File: src/rtl/stream_serializer_pkg.sv
// Shared types and default widths for the stream serializer.
package stream_serializer_pkg;

  localparam int DEFAULT_DATA_WIDTH = 8;
  localparam int DEFAULT_DIV_WIDTH  = 16;

  typedef enum logic [1:0] {
    IDLE  = 2'd0,
    START = 2'd1,
    DATA  = 2'd2,
    STOP  = 2'd3
  } state_t;

endpackage

File: src/rtl/stream_serializer_bit_timer.sv
// Bit-period down-counter: tick_o is high on the last cycle of each bit period.
module bit_timer
  import stream_serializer_pkg::*;
#(
  parameter int DIV_WIDTH = DEFAULT_DIV_WIDTH
) (
  input  logic                 clk_i,
  input  logic                 rst_i,
  input  logic                 load_i,
  input  logic [DIV_WIDTH-1:0] period_i,
  output logic                 tick_o
);

  logic [DIV_WIDTH-1:0] r_cnt;

  always_ff @(posedge clk_i or posedge rst_i) begin
    if (rst_i) begin
      r_cnt <= '0;
    end else if (load_i) begin
      r_cnt <= period_i;
    end else if (r_cnt != '0) begin
      r_cnt <= r_cnt - 1'b1;
    end
  end

  assign tick_o = (r_cnt == '0);

endmodule

File: src/rtl/stream_serializer.sv
// Pops words from an upstream FIFO and sends each as start bit, LSB-first data, stop bit.
module stream_serializer
  import stream_serializer_pkg::*;
#(
  parameter int DATA_WIDTH = DEFAULT_DATA_WIDTH,
  parameter int DIV_WIDTH  = DEFAULT_DIV_WIDTH
) (
  input  logic                  clk_i,
  input  logic                  rst_i,
  input  logic                  en_i,
  input  logic [DIV_WIDTH-1:0]  div_i,
  input  logic                  empty_i,
  input  logic [DATA_WIDTH-1:0] data_i,
  output logic                  pop_o,
  output logic                  tx_o,
  output logic                  busy_o,
  output logic                  done_o
);

  localparam int IDX_W = (DATA_WIDTH > 1) ? $clog2(DATA_WIDTH) : 1;

  state_t                r_state;
  logic                  r_tx;
  logic [DATA_WIDTH-1:0] r_shift;
  logic [IDX_W-1:0]      r_idx;
  logic [DIV_WIDTH-1:0]  r_period;

  logic                  w_pop;
  logic                  w_busy;
  logic                  w_tick;
  logic                  w_load;
  logic                  w_last_bit;
  logic [DIV_WIDTH-1:0]  w_load_val;
  logic [DATA_WIDTH-1:0] w_shift_next;

  // Reset gating keeps the strobe low while reset holds the FSM in IDLE.
  assign w_pop        = (r_state == IDLE) & en_i & ~empty_i & ~rst_i;
  assign w_busy       = (r_state != IDLE);
  assign w_load       = w_pop | (w_busy & w_tick);
  assign w_load_val   = w_pop ? div_i : r_period;
  assign w_last_bit   = (r_idx == IDX_W'(DATA_WIDTH - 1));
  assign w_shift_next = r_shift >> 1;

  bit_timer #(
    .DIV_WIDTH(DIV_WIDTH)
  ) u_bit_timer (
    .clk_i    (clk_i),
    .rst_i    (rst_i),
    .load_i   (w_load),
    .period_i (w_load_val),
    .tick_o   (w_tick)
  );

  always_ff @(posedge clk_i or posedge rst_i) begin
    if (rst_i) begin
      r_state  <= IDLE;
      r_tx     <= 1'b1;
      r_shift  <= '0;
      r_idx    <= '0;
      r_period <= '0;
    end else begin
      case (r_state)
        IDLE: begin
          if (w_pop) begin
            r_state  <= START;
            r_shift  <= data_i;
            r_period <= div_i;
            r_idx    <= '0;
            r_tx     <= 1'b0;
          end
        end
        START: begin
          if (w_tick) begin
            r_state <= DATA;
            r_tx    <= r_shift[0];
          end
        end
        DATA: begin
          // tx_o always shows bit 0 of the shift register while in DATA.
          if (w_tick) begin
            if (w_last_bit) begin
              r_state <= STOP;
              r_idx   <= '0;
              r_tx    <= 1'b1;
            end else begin
              r_idx   <= r_idx + 1'b1;
              r_shift <= w_shift_next;
              r_tx    <= w_shift_next[0];
            end
          end
        end
        STOP: begin
          if (w_tick) begin
            r_state <= IDLE;
          end
        end
        default: r_state <= IDLE;
      endcase
    end
  end

  assign pop_o  = w_pop;
  assign tx_o   = r_tx;
  assign busy_o = w_busy;
  assign done_o = (r_state == STOP) & w_tick;

endmodule

File: config.mk
export PLATFORM = ihp-sg13g2
export DESIGN_NAME = stream_serializer
export DESIGN_NICKNAME = d
export VERILOG_FILES = /design/src/rtl/stream_serializer_pkg.sv /design/src/rtl/stream_serializer_bit_timer.sv /design/src/rtl/stream_serializer.sv
export SDC_FILE = /design/constraint.sdc
export NUM_CORES = 1
export LEC_CHECK = 0
export BUFFER_PORTS_ARGS = -buffer_cell sg13g2_buf_2
export CAP_MARGIN = 20
export CORE_MARGIN = 20
export CORE_UTILIZATION = 58
export DETAILED_ROUTE_END_ITERATION = 10
export PLACE_DENSITY = 0.93
export SYNTH_ARGS = -nofsm -noshare
export SYNTH_HDL_FRONTEND = slang
export SYNTH_HIERARCHICAL = 1
export SYNTH_SLANG_ARGS = --single-unit
File: constraint.sdc
create_clock -name clk_i -period 2.1 [get_ports clk_i]
set_clock_uncertainty 0.2 [all_clocks]
set_input_delay 0 -clock clk_i [delete_from_list [all_inputs] [get_ports clk_i]]
set_output_delay 0 -clock clk_i [all_outputs]
set_load 0.01 [all_outputs]
# --- Word level (Yosys, flattened, before mapping) ---
# Index checks and enable logic that the tools add are counted.
classes:
  eq_ne: 10
  n_reduce_logical: 11
  n_mux: 22
  bitwise: 8
  add_sub_neg: 2
ops:
  columns: ["op", "count"]
  rows:
  - ["2-to-1 mux 16 bit", 3]
  - ["2-to-1 mux 8 bit", 3]
  - ["logical NOT 16 bit", 1]
  - ["case mux 8 bit (2 select lines)", 1]
  - ["nonzero test 16 bit", 1]
  - ["subtractor 16 x 1 -> 16 bit, second input constant", 1]
  - ["inequality test 2 bit, second input constant", 6]
  - ["2-to-1 mux 2 bit", 5]
  - ["2-to-1 mux 3 bit", 3]
  - ["case mux 2 bit (4 select lines)", 1]
  - ["AND reduction 4 bit", 2]
  - ["case mux 3 bit (2 select lines)", 1]
  - ["nonzero test 2 bit", 3]
  - ["bitwise AND 1 bit", 5]
  - ["AND reduction 5 bit", 1]
  - ["== test 2 bit, second input constant", 2]
  - ["2-to-1 mux 1 bit", 4]
  - ["adder 3 x 1 -> 3 bit, second input constant", 1]
  - ["== test 3 bit, second input constant", 1]
  - ["case mux 1 bit (3 select lines)", 1]
  - ["AND reduction 3 bit", 1]
  - ["nonzero test 3 bit", 1]
  - ["== test 2 x 1 -> 1 bit, second input constant", 1]
  - ["logical NOT 2 bit", 1]
  - ["2 further kinds", 3]
totals:
  regBits: 46
  elab_cells: 59
  in_bits: 28

# --- Depth between registers and ports, before layout ---
# Gate-level depths: netlist of run 1.
logic_depth:
  word_depth: 6
  mapped_depth: 10
  mapped_depth_nobuf: 8

# --- Hierarchy ---
# The synthesis of run 1 kept the hierarchy.
modules_own_cells:
  columns: ["module", "cells_per_inst", "area_each_um2", "instances"]
  rows:
  - ["stream_serializer", 127, 2834.1, 1]
  - ["bit_timer", 102, 1649.3, 1]

# --- Least setup slack after synthesis of run 1 ---
# Ideal clock, no wire load.
synth_timing:
  path_type: "reg2reg"
  startpoint: "register u_bit_timer.r_cnt[0]"
  endpoint: "register u_bit_timer.r_cnt[6]"
  setup_time_ns: 0.124
  arrival_time_ns: 1.455
  n_path_buf: 3
  setup_slack_ns: 0.321
  t_required_ns: 1.776
  stages_incl_launch_ff: 10
  period_less_slack_ns: 1.779
  path_cell_list: "dfrbpq_1 > nor4_2 > nand4_1 > buf_4 > nor2_1 > a21o_1 > buf_1 > buf_1 > nand2_1 > a21oi_1"
synth_via:
  elab_chain_cells: 4
synth_lines:
  columns: ["element", "line", "text"]
  rows:
  - ["start: declaration", "stream_serializer_bit_timer.sv:14", "logic [DIV_WIDTH-1:0] r_cnt;"]
  - ["start signal: assignment", "stream_serializer_bit_timer.sv:20", "r_cnt <= period_i;"]
  - ["start signal: assignment", "stream_serializer_bit_timer.sv:22", "r_cnt <= r_cnt - 1'b1;"]
  - ["logical NOT 16 bit *", "stream_serializer_bit_timer.sv:26", "assign tick_o = (r_cnt == '0);"]
  - ["via w_tick", "stream_serializer.sv:30", "logic w_tick;"]
  - ["bitwise AND 1 bit *", "stream_serializer.sv:39", "assign w_load = w_pop | (w_busy & w_tick);"]
  - ["OR 1 bit *", "stream_serializer.sv:39", null]
  - ["via w_load", "stream_serializer.sv:31", "logic w_load;"]
  - ["2-to-1 mux 16 bit or nonzero test 2 bit (tied branches)", null, null]
# The timed path passes the listed nets; every way through them passes the cells marked *. The select of a mux whose other input is x is not followed.
# A chain may end at the register's enable or synchronous reset.

# --- Final worst setup path of run 1 ---
layout_timing:
  startpoint: "register u_bit_timer.r_cnt[10]"
  endpoint: "register u_bit_timer.r_cnt[9]"
# The elaborated chain is that of the path after synthesis.

==> impl_metrics.json, run 1 <==
{
  "cts_setup_buffers": 0,
  "ys_ff_latch": 46,
  "drt_iter0_drc": 141,
  "gr-total-overflow": 0,
  "grt_max_degree": 9,
  "power_switching_share": 0.206,
  "antenna_found_initial": 0,
  "netlist.area_leader.share": 0.503,
  "critPathKind": "flip-flop to flip-flop",
  "die_w_microns": 128,
  "coreArea_sq_um": 7260,
  "p_total_mw": 2.49,
  "synth_top_area_cell": "dfrbpq_1",
  "numPortBuffers": 31,
  "grt_pass1_vias": 2026,
  "synth_common_cells": "49 x mux2_1, 46 x dfrbpq_1, 24 x o21ai_1",
  "drcViolationCount": 0,
  "finalCriticalPeriod_ns": 1.89,
  "dp_worst_setup_slack_ns": 0.308,
  "fin_setup_tns_ns": 0,
  "cts_resized": 0,
  "cts_root_buf": "buf_4",
  "antenna_cells": 0,
  "nWellTaps": 0,
  "ir_drop_mv": 3.55,
  "p_clk_frac": 0.134,
  "synth_cell_types": 33,
  "grt_util_all_layers": 0.0730,
  "max-slew-margin-rel": 0.873,
  "worst_pin_slew_ns": 0.318,
  "status": "finished clean",
  "dr.pass1.iters": 4,
  "ctsLongestPathBuffers": 2,
  "crit_chain": "nor4_1, nand4_1, nor2_1, a21o_1, inv_1, nand2_1, nor2_1, nor4_1",
  "ant_nets": 0,
  "place_congestion": 0.506,
  "cts_tree": "done",
  "wl_metal3_microns": 3210,
  "area_growth_pct": 19.7,
  "hp-class": "input port to flip-flop",
  "placedCellCount": 273,
  "nNetsFinal": 339,
  "period_share": 0.898,
  "synthCells": 229,
  "rsz0062_at_grt": "no",
  "synth.most_common_cell": "mux2_1",
  "p_int_mw": 1.97,
  "cellPowerDensity_nw_per_um2": 463,
  "metal4WireLength_microns": 509,
  "cp_slowest_cell": "nor4_1",
  "core.rowCount": 22,
  "ys_warn_count": 4,
  "path_clk_slew_ns": 0.04,
  "drive_gt1_frac": 0.148,
  "wl_metal2_microns": 4490,
  "die_y_microns": 128,
  "crit_path_max_fanout": 8,
  "syn_area_sq_um": 4480,
  "drv_fanout": 0,
  "combPwrFrac": 0.182,
  "synth-main-ff-cell": "dfrbpq_1",
  "synth_nets": 257,
  "n_fill_cell": 281,
  "cts.sinks": 46,
  "power_frac_seq": 0.685,
  "die-area_sq_um": 16400,
  "numCtsBuffers": 9,
  "slew_violations": 0,
  "cts_hold_buf": 27,
  "initial_core_util": 0.617,
  "grt_first_pass_wirelength_microns": 13100,
  "wl_per_cell_microns": 26.4,
  "worstPathRequired_ns": 1.98,
  "final_cells": 311,
  "wl_microns": 8200,
  "synth.yosys.seq_area_share": 0.503,
  "cts_max_level": 3,
  "cap_violations": 0,
  "switchingPower_uw": 513,
  "crit_arrival_ns": 1.77,
  "routed_via_density": 6.60,
  "syn_area_per_cell_sq_um": 19.6,
  "p_leak_nw": 162,
  "slowest_delay_ns": 0.24,
  "crit_path_end_kind": "flip-flop",
  "setup_viol": 0,
  "start_kind": "flip-flop",
  "clk_latency_ns": 0.22,
  "hold_violations": 0,
  "vias": 2053,
  "worst_slack_ns": 0.214,
  "hold_ws_ns": 0.0180,
  "pin_count": 32,
  "synth_area_leaders": "dfrbpq_1 50%, mux2_1 20%, o21ai_1 4.9%",
  "hpwl_microns": 5570,
  "fmax_ghz": 0.530
}
-- final cells by class --
type                            instances  area (sq um)  share of cell area
Multi-Input combinational cell        162          2020               0.377
Sequential cell                        46          2250               0.420
Clock inverter                          2          10.9             0.00203
Clock buffer                            9           131              0.0243
Inverter                               11          59.9              0.0112
Timing Repair Buffer                   81           889               0.166
-- worst max-delay path, delay by kind of cell, from the launching register on --
kind                   cells  cell delay [ns]
AO/OA/AOI/OAI              1             0.23
buffers and inverters      1             0.16
flip-flops                 1             0.19
AND/OR/NAND/NOR            6             0.97
-- logic make-up after synthesis --
logic type / after synthesis / share of synthesized area
xor gates and xnor gates: 6 / 0.0194
AOI/OAI and AO/OA: 38 / 0.0834
buffers and inverters: 21 / 0.0457
and+or+nand+nor: 68 / 0.146
DFF: 46 / 0.503
muxes: 50 / 0.203
-- power by group through the flow --
stage | clock network, mW | logic, mW | registers (mW)
floorplan | 0 | 0.324 | 1.66
global placement | 0 | 0.391 | 1.69
detailed placement | 0 | 0.406 | 1.71
CTS | 0.343 | 0.440 | 1.69
global route | 0.375 | 0.495 | 1.72
finish | 0.333 | 0.452 | 1.70
-- placed cells by master, fill, tap and decap left out, types with 2 or more instances in the layout --
master / n
inv_1: 13
nor4_1: 5
or2_1: 4
nand3_1: 4
dlygate4sd3_1: 27
nor3_1: 11
a221oi_1: 2
o21ai_1: 24
buf_4: 9
nor2_1: 8
and3_1: 2
buf_1: 23
a21o_1: 3
nand2b_1: 4
nor2b_1: 5
dfrbpq_1: 46
mux2_1: 49
and2_1: 2
nand3b_1: 5
nand2_1: 12
buf_2: 31
a21oi_1: 7
xnor2_1: 5
-- sequential cells by signal, indices dropped and copies added (netlist names) --
| register | cells |
|---|---|
| r_shift | 8 |
| u_bit_timer/r_cnt | 16 |
| r_idx | 3 |
| tx_o | 1 |
| r_state | 2 |
| r_period | 16 |
-- final timing paths --
check | start | endpoint | slack, ns | depth (start not counted)
max in group asynchronous | rst_i | r_period[2]$_DFFE_PP0P_ | 0.89 | 5
min in group asynchronous | rst_i | r_idx[0]$_DFFE_PP0P_ | 0.33 | 3
min reg2reg | r_shift[7]$_DFFE_PP0P_ | r_shift[7]$_DFFE_PP0P_ | 0.12 | 1
max reg2reg | u_bit_timer/r_cnt[10]$_DFFE_PP0P_ | u_bit_timer/r_cnt[9]$_DFFE_PP0P_ | 0.21 | 8
max | u_bit_timer/r_cnt[10]$_DFFE_PP0P_ | u_bit_timer/r_cnt[9]$_DFFE_PP0P_ | 0.21 | 8
min | en_i | r_idx[1]$_DFFE_PP0P_ | 0.02 | 5
-- through the flow --
stage	utilization	cell area, sq um
floorplan	-	4480
global placement	0.659	4790
detailed placement	0.659	4790
CTS	0.739	5370
global route	0.739	5370
finish	0.739	5370
-- metal layers --
layer,track usage,up-vias,part of all wire
Metal5,0,-,0
Metal3,0.0969,86,0.39
Metal2,0.208,954,0.55
Metal1,-,1013,-
Metal4,0.00117,0,0.062
Note: power is estimated with default switching activity, not from simulation.
==> inputs of run 2 (changes only) <==
--- a/config.mk
+++ b/config.mk
@@ -5,12 +5,13 @@
 export SDC_FILE = /design/constraint.sdc
 export NUM_CORES = 1
 export LEC_CHECK = 0
+export ABC_AREA = 1
 export BUFFER_PORTS_ARGS = -buffer_cell sg13g2_buf_2
 export CAP_MARGIN = 20
 export CORE_MARGIN = 20
 export CORE_UTILIZATION = 58
 export DETAILED_ROUTE_END_ITERATION = 10
-export PLACE_DENSITY = 0.93
+export PLACE_DENSITY = 0.92
 export SYNTH_ARGS = -nofsm -noshare
 export SYNTH_HDL_FRONTEND = slang
 export SYNTH_HIERARCHICAL = 1
==> run 2 against run 1 <==
Compared with the run above:
- the flow now finishes with violations (negative setup slack)
- clock power increased by 7.8%
- sequential power increased by 15%
- area after synthesis grew 1.7%
- wire length increased by 33%
- cell area up 9.0%
- sequential share of layout area is 3.4 points lower
- die area grew 1.1%
- synthesized cell count grew 23%
- count of clock-buffer cells in the layout unchanged
- combinational power is 110% higher
- critical endpoint is now u_bit_timer/r_cnt[11]$_DFFE_PP0P_
- largest cell class unchanged
- highest routed layer unchanged
==> impl_metrics.json, run 2 <==
{
  "crit_arrival_ns": 2.17,
  "drt_iter0_drc": 221,
  "layout_commonest_cell": "nand2_1",
  "drive_gt1_frac": 0.193,
  "hpwl_microns": 6090,
  "crit_path_end_kind": "flip-flop",
  "cellPowerDensity_nw_per_um2": 558,
  "ir_drop_mv": 7.18,
  "synth-compound-area-share": 0.0784,
  "critPathBufInv": 3,
  "final_cells": 404,
  "cp_slowest_cell": "nand3_1",
  "min_to": "r_shift[5]$_DFFE_PP0P_",
  "worstReg2RegEnd": "u_bit_timer/r_cnt[11]$_DFFE_PP0P_",
  "synth_nets": 309,
  "synth_cell_types": 24,
  "syn_area_per_cell_sq_um": 16.2,
  "cts_tree": "done",
  "clk_latency_ns": 0.24,
  "critPathKind": "flip-flop to flip-flop",
  "synth-main-ff-cell": "dfrbpq_1",
  "p_total_mw": 3.26,
  "die_y_microns": 129,
  "vias": 2549,
  "synth.yosys.seq_area_share": 0.494,
  "min_path_cells": 2,
  "worstPathRequired_ns": 2.01,
  "area_growth_pct": 28.3,
  "antenna_cells": 0,
  "worst_slack_ns": -0.162,
  "ctsLongestPathBuffers": 2,
  "grt_first_pass_wirelength_microns": 15700,
  "synth_top_area_cell": "dfrbpq_1",
  "finalCriticalPeriod_ns": 2.26,
  "drv_fanout": 0,
  "period_share": 1.08,
  "crit_chain": "nor2_2, nand4_1, nor3_2, nand3_1, nor3_2, nand3_1, nor3_2, nand2_2, inv_4, nand2_2, nand2_2, inv_4, buf_1, o21ai_1, a21oi_1",
  "hold_violations": 0,
  "cts_root_buf": "buf_4",
  "place_congestion": 0.497,
  "grt_max_degree": 9,
  "syn_area_sq_um": 4560,
  "synth_area_leaders": "dfrbpq_1 49%, mux2_1 13%, nand2_1 10%",
  "synth_common_cells": "65 x nand2_1, 46 x dfrbpq_1, 32 x inv_1, 32 x mux2_1, 22 x nand3_1",
  "grt_util_all_layers": 0.0862,
  "slew_violations": 0,
  "max-slew-margin-rel": 0.889,
  "wl_microns": 10900,
  "placedCellCount": 328,
  "dp_worst_setup_slack_ns": -0.0951,
  "ys_warn_count": 4,
  "cts_max_level": 3,
  "layout_common_cells": "61 x nand2_1, 54 x buf_1, 43 x dfrbpq_1",
  "die_w_microns": 129,
  "reg2reg_from": "u_bit_timer/r_cnt[1]$_DFFE_PP0P_",
  "setup_viol": 27,
  "grt_pass1_vias": 2448,
  "reg2regPathDepth": 15,
  "cp_top_family": "simple AND/OR/NAND/NOR gates",
  "slowest_delay_ns": 0.20,
  "worst_pin_slew_ns": 0.278,
  "netlist.area_leader.share": 0.494,
  "gr-total-overflow": 0,
  "synth_comb_area_leader": "simple AND/OR/NAND/NOR gates",
  "ys_ff_latch": 46,
  "cap_violations": 0,
  "initial_core_util": 0.621,
  "crit_path_max_fanout": 7,
  "cts.sinks": 46,
  "largest_registers": "r_period (16), u_bit_timer/r_cnt (16), r_shift (8)",
  "synth.most_common_cell": "nand2_1",
  "dr.pass1.iters": 4,
  "fmax_ghz": 0.442,
  "numPortBuffers": 31,
  "synth-xor-area-share": 0.00318,
  "antenna_found_initial": 0,
  "synthCells": 281,
  "coreArea_sq_um": 7340,
  "ant_nets": 0,
  "path_clk_slew_ns": 0.06,
  "hp-class": "flip-flop to flip-flop",
  "start_kind": "flip-flop",
  "numCtsBuffers": 9,
  "rsz0062_at_grt": "yes",
  "routed_via_density": 6.31,
  "violations": "negative setup slack",
  "yosys.area_share.simple": 0.221,
  "pin_count": 32,
  "synth_mux_area_frac": 0.127,
  "p_leak_nw": 149,
  "status": "complete, but fails checks",
  "wl_per_cell_microns": 27.0,
  "nWellTaps": 0,
  "worstHoldStart": "r_shift[5]$_DFFE_PP0P_",
  "nNetsFinal": 432,
  "core.rowCount": 22,
  "drcViolationCount": 0,
  "postPlaceCellArea_sq_um": 4890,
  "die-area_sq_um": 16500,
  "reg2reg_slack_ns": -0.16,
  "final_cell_area_sq_um": 5850
}
==> run 2: changes by cell type after synthesis, moves of 4 or more <==
cell	previous run	this run
nand3_1	4	22
xnor2_1	5	1
a21oi_1	7	15
nand2_1	12	65
mux2_1	49	32
o21ai_1	24	17
or2_1	4	0
inv_1	11	32
nor4_1	5	0
nor2_2	0	4
nor3_1	11	1
nand2_2	0	4
nand3b_1	5	0
==> run 2: cell type report <==
class	instances	area, sq um
Clock buffer	9	131
Multi-Input combinational cell	191	1980
Fill cell	251	1500
Sequential cell	46	2260
Clock inverter	2	10.9
Timing Repair Buffer	122	1260
Inverter	34	203
==> run 2: how the worst max path moves through the flow <==
stage,cells past startpoint,slack [ns],start,end
2_1_floorplan,16,0.009,u_bit_timer/r_cnt[1]$_DFFE_PP0P_,u_bit_timer/r_cnt[2]$_DFFE_PP0P_
3_3_place_gp,15,0.05,u_bit_timer/r_cnt[0]$_DFFE_PP0P_,r_state[1]$_DFFE_PP0P_
3_5_place_dp,15,-0.1,u_bit_timer/r_cnt[0]$_DFFE_PP0P_,r_state[0]$_DFFE_PP0P_
4_1_cts,23,0.02,u_bit_timer/r_cnt[0]$_DFFE_PP0P_,u_bit_timer/r_cnt[6]$_DFFE_PP0P_
5_1_grt,15,-0.24,u_bit_timer/r_cnt[0]$_DFFE_PP0P_,u_bit_timer/r_cnt[11]$_DFFE_PP0P_
6_report,15,-0.16,u_bit_timer/r_cnt[1]$_DFFE_PP0P_,u_bit_timer/r_cnt[11]$_DFFE_PP0P_
==> run 2: timing repair <==
item                       in CTS  in global routing
gates resized for setup         2                 21
pin swaps                       4                 16
gates cloned                    0                  0
hold buffers                   27                  0
setup buffers                  29                 14
hold endpoints to repair       47                  0
setup endpoints to repair      26                 31
==> run 2: kinds of logic after synthesis <==
logic type | after synthesis
compound gates | 37
buf+inv | 44
xor+xnor | 1
flops | 46
simple gates | 121
mux | 32
==> run 2: tightest hold or removal path: stages, from the launching register on <==
cell      delay, ns
dfrbpq_1       0.18
nand2_1        0.04
nand2_1        0.04
==> run 2: power breakdown <==
group | switching, mW | internal (mW)
Clock | 0.198 | 0.160
Combinational | 0.480 | 0.475
Sequential | 0.193 | 1.76
Total | 0.871 | 2.39
==> run 2: per-stage QoR <==
| stage | TNS, ns | hold slack (ns) | utilization |
|---|---|---|---|
| global route | -3.82 | 0.107 | 0.796 |
| global placement | 0 | 0.000959 | 0.666 |
| CTS | 0 | 0.0957 | 0.774 |
| floorplan | 0 | -0.0688 | - |
| finish | -1.64 | 0.0879 | 0.796 |
| detailed placement | -1.28 | 0.00359 | 0.666 |
==> run 2: layer usage <==
layer   vias up  track usage  routed length [microns]
Metal5        -            0                        0
Metal4        0       0.0139                     1330
Metal3      191        0.111                     4010
Metal2     1157        0.238                     5590
Metal1     1201            -                        -
==> inputs of run 3 (changes only) <==
--- a/config.mk
+++ b/config.mk
@@ -11,6 +11,7 @@
 export CORE_MARGIN = 20
 export CORE_UTILIZATION = 58
 export DETAILED_ROUTE_END_ITERATION = 10
+export GPL_TIMING_DRIVEN = 0
 export PLACE_DENSITY = 0.92
 export SYNTH_ARGS = -nofsm -noshare
 export SYNTH_HDL_FRONTEND = slang
==> run 3 against run 2 <==
Compared with the run above:
- the run still ends with negative setup slack unresolved
- non-clock buffer count rose by 31
- register-to-register slack got worse by 0.14 ns
- via count is 16% higher
- worst hold slack better by 0.0050 ns
- power increased by 8.3%
- count of clock-buffer cells in the layout is the same
- combinational power rose by 25%
- die area stayed put
- cell count rose by 7.7%
- critical endpoint is now r_shift[7]$_DFFE_PP0P_
- largest power group unchanged
==> impl_metrics.json, run 3 (synthesized netlist as in run 2, its figures left out) <==
{
  "ctsLongestPathBuffers": 2,
  "core.rowCount": 22,
  "cellPowerDensity_nw_per_um2": 545,
  "fmax_ghz": 0.417,
  "fin_setup_tns_ns": -6.98,
  "critPathKind": "flip-flop to flip-flop",
  "cts_tree": "done",
  "crit_path_max_fanout": 3,
  "layout_common_cells": "71 x buf_1, 49 x nand2_1, 44 x dfrbpq_1",
  "hpwl_microns": 6540,
  "grt_first_pass_wirelength_microns": 18600,
  "die_y_microns": 129,
  "wl_microns": 13900,
  "numPortBuffers": 31,
  "largest_registers": "r_period (16), u_bit_timer/r_cnt (16), r_shift (8)",
  "crit_arrival_ns": 2.32,
  "seq_area_sq_um": 2260,
  "crit_path_end_kind": "flip-flop",
  "violations": "negative setup slack",
  "reg2reg_from": "u_bit_timer/r_cnt[0]$_DFFE_PP0P_",
  "clk_latency_ns": 0.24,
  "drt_iter0_drc": 427,
  "hp-class": "input port to asynchronous set/reset pin",
  "worst_pin_slew_ns": 0.305,
  "worstReg2RegEnd": "r_shift[7]$_DFFE_PP0P_",
  "multi_input_area_sq_um": 2080,
  "n_fill_cell": 193,
  "numCtsBuffers": 9,
  "worstPathRequired_ns": 2.02,
  "status": "complete, but fails checks",
  "initial_core_util": 0.621,
  "reg2reg_slack_ns": -0.30,
  "die-area_sq_um": 16500,
  "dp_worst_setup_slack_ns": -0.762,
  "grt_util_all_layers": 0.105,
  "setup_viol": 31,
  "finalCriticalPeriod_ns": 2.40,
  "gr-total-overflow": 0,
  "worst_slack_ns": -0.298,
  "cts_root_buf": "buf_4",
  "reg2regPathDepth": 17,
  "hold_violations": 0,
  "cts.sinks": 46,
  "placedCellCount": 330,
  "drcViolationCount": 0,
  "worstSetupEndpoint": "r_shift[7]$_DFFE_PP0P_",
  "routed_via_density": 6.80,
  "start_kind": "flip-flop",
  "cap_violations": 0,
  "antenna_cells": 0,
  "slowest_delay_ns": 0.21,
  "period_share": 1.14,
  "dr.pass1.iters": 4,
  "drive_gt1_frac": 0.257,
  "coreArea_sq_um": 7340,
  "area_growth_pct": 42.3,
  "slew_violations": 0,
  "pin_count": 32,
  "grt_max_degree": 9,
  "cts_max_level": 3,
  "crit_chain": "nor2_2, nand4_1, nor3_2, nand3_1, nor3_2, nand3_1, nor3_2, nand2_2, inv_4, buf_2, nand2_2, nand2_2, buf_8, buf_8, buf_1, nand3_1, nand2_1",
  "max-slew-margin-rel": 0.879,
  "cp_slowest_cell": "nand3_1",
  "crit_start": "u_bit_timer/r_cnt[0]$_DFFE_PP0P_",
  "drv_fanout": 0,
  "layout_commonest_cell": "buf_1",
  "ant_nets": 0,
  "nNetsFinal": 463,
  "ir_drop_mv": 8.88,
  "place_congestion": 0.503,
  "nWellTaps": 0,
  "antenna_found_initial": 0,
  "path_clk_slew_ns": 0.06,
  "p_leak_nw": 127,
  "vias": 2956,
  "die_w_microns": 129,
  "wl_per_cell_microns": 32.0,
  "grt_pass1_vias": 2684,
  "final_cells": 435,
  "hold_ws_ns": 0.0929,
  "rsz0062_at_grt": "yes"
}
[run 3: report_power, final]
| part | internal, mW | switching, mW |
|---|---|---|
| Combinational | 0.591 | 0.600 |
| Sequential | 1.75 | 0.206 |
| Clock | 0.161 | 0.221 |
[run 3: worst max-delay path, delay by kind of cell, from the launching register on]
| kind | cells | cell delay (ns) |
|---|---|---|
| simple gates | 12 | 1.51 |
| buf+inv | 5 | 0.36 |
| flops | 1 | 0.20 |
[run 3: metrics by stage]
stage,power (mW),util,cell area [sq um]
after floorplan,2.50,-,4600
after global placement,2.63,0.664,4880
after detailed placement,2.72,0.682,5010
after CTS,3.24,0.833,6120
after global routing,3.67,0.883,6490
final,3.53,0.883,6490
[run 3: what timing repair did]
| item | 4_1_cts | 5_1_grt |
|---|---|---|
| setup endpoints to repair | 31 | 31 |
| hold buffers | 28 | 0 |
| hold endpoints to repair | 41 | 0 |
| pin swaps | 14 | 20 |
| setup buffers | 57 | 21 |
| gates resized for setup | 22 | 39 |
[run 3: layout make-up]
| type | instances | share of cell area |
|---|---|---|
| Buffer | 10 | 0.0347 |
| Timing Repair Buffer | 143 | 0.240 |
| Clock buffer | 9 | 0.0201 |
| Multi-Input combinational cell | 191 | 0.320 |
| Inverter | 34 | 0.0352 |
| Clock inverter | 2 | 0.00168 |
| Sequential cell | 46 | 0.348 |
[run 3: worst min path at each step]
stage                          from                                to  depth (start not counted)
after floorplan            div_i[0]           r_period[0]$_DFFE_PP0P_                          1
after global placement    div_i[13]          r_period[13]$_DFFE_PP0P_                          2
after detailed placement  div_i[11]          r_period[11]$_DFFE_PP0P_                          2
after CTS                     rst_i  u_bit_timer/r_cnt[4]$_DFFE_PP0P_                          3
after global routing          rst_i  u_bit_timer/r_cnt[8]$_DFFE_PP0P_                          3
final                         rst_i  u_bit_timer/r_cnt[8]$_DFFE_PP0P_                          3
[run 3: per-layer routing]
| metal | GRT usage | vias up | routed length, microns | part of all wire |
|---|---|---|---|---|
| Metal1 | - | 1264 | - | - |
| Metal2 | 0.303 | 1387 | 6980 | 0.50 |
| Metal3 | 0.126 | 303 | 4970 | 0.36 |
| Metal4 | 0.0165 | 2 | 1960 | 0.14 |
| Metal5 | 0 | - | 2 | 0.00014 |
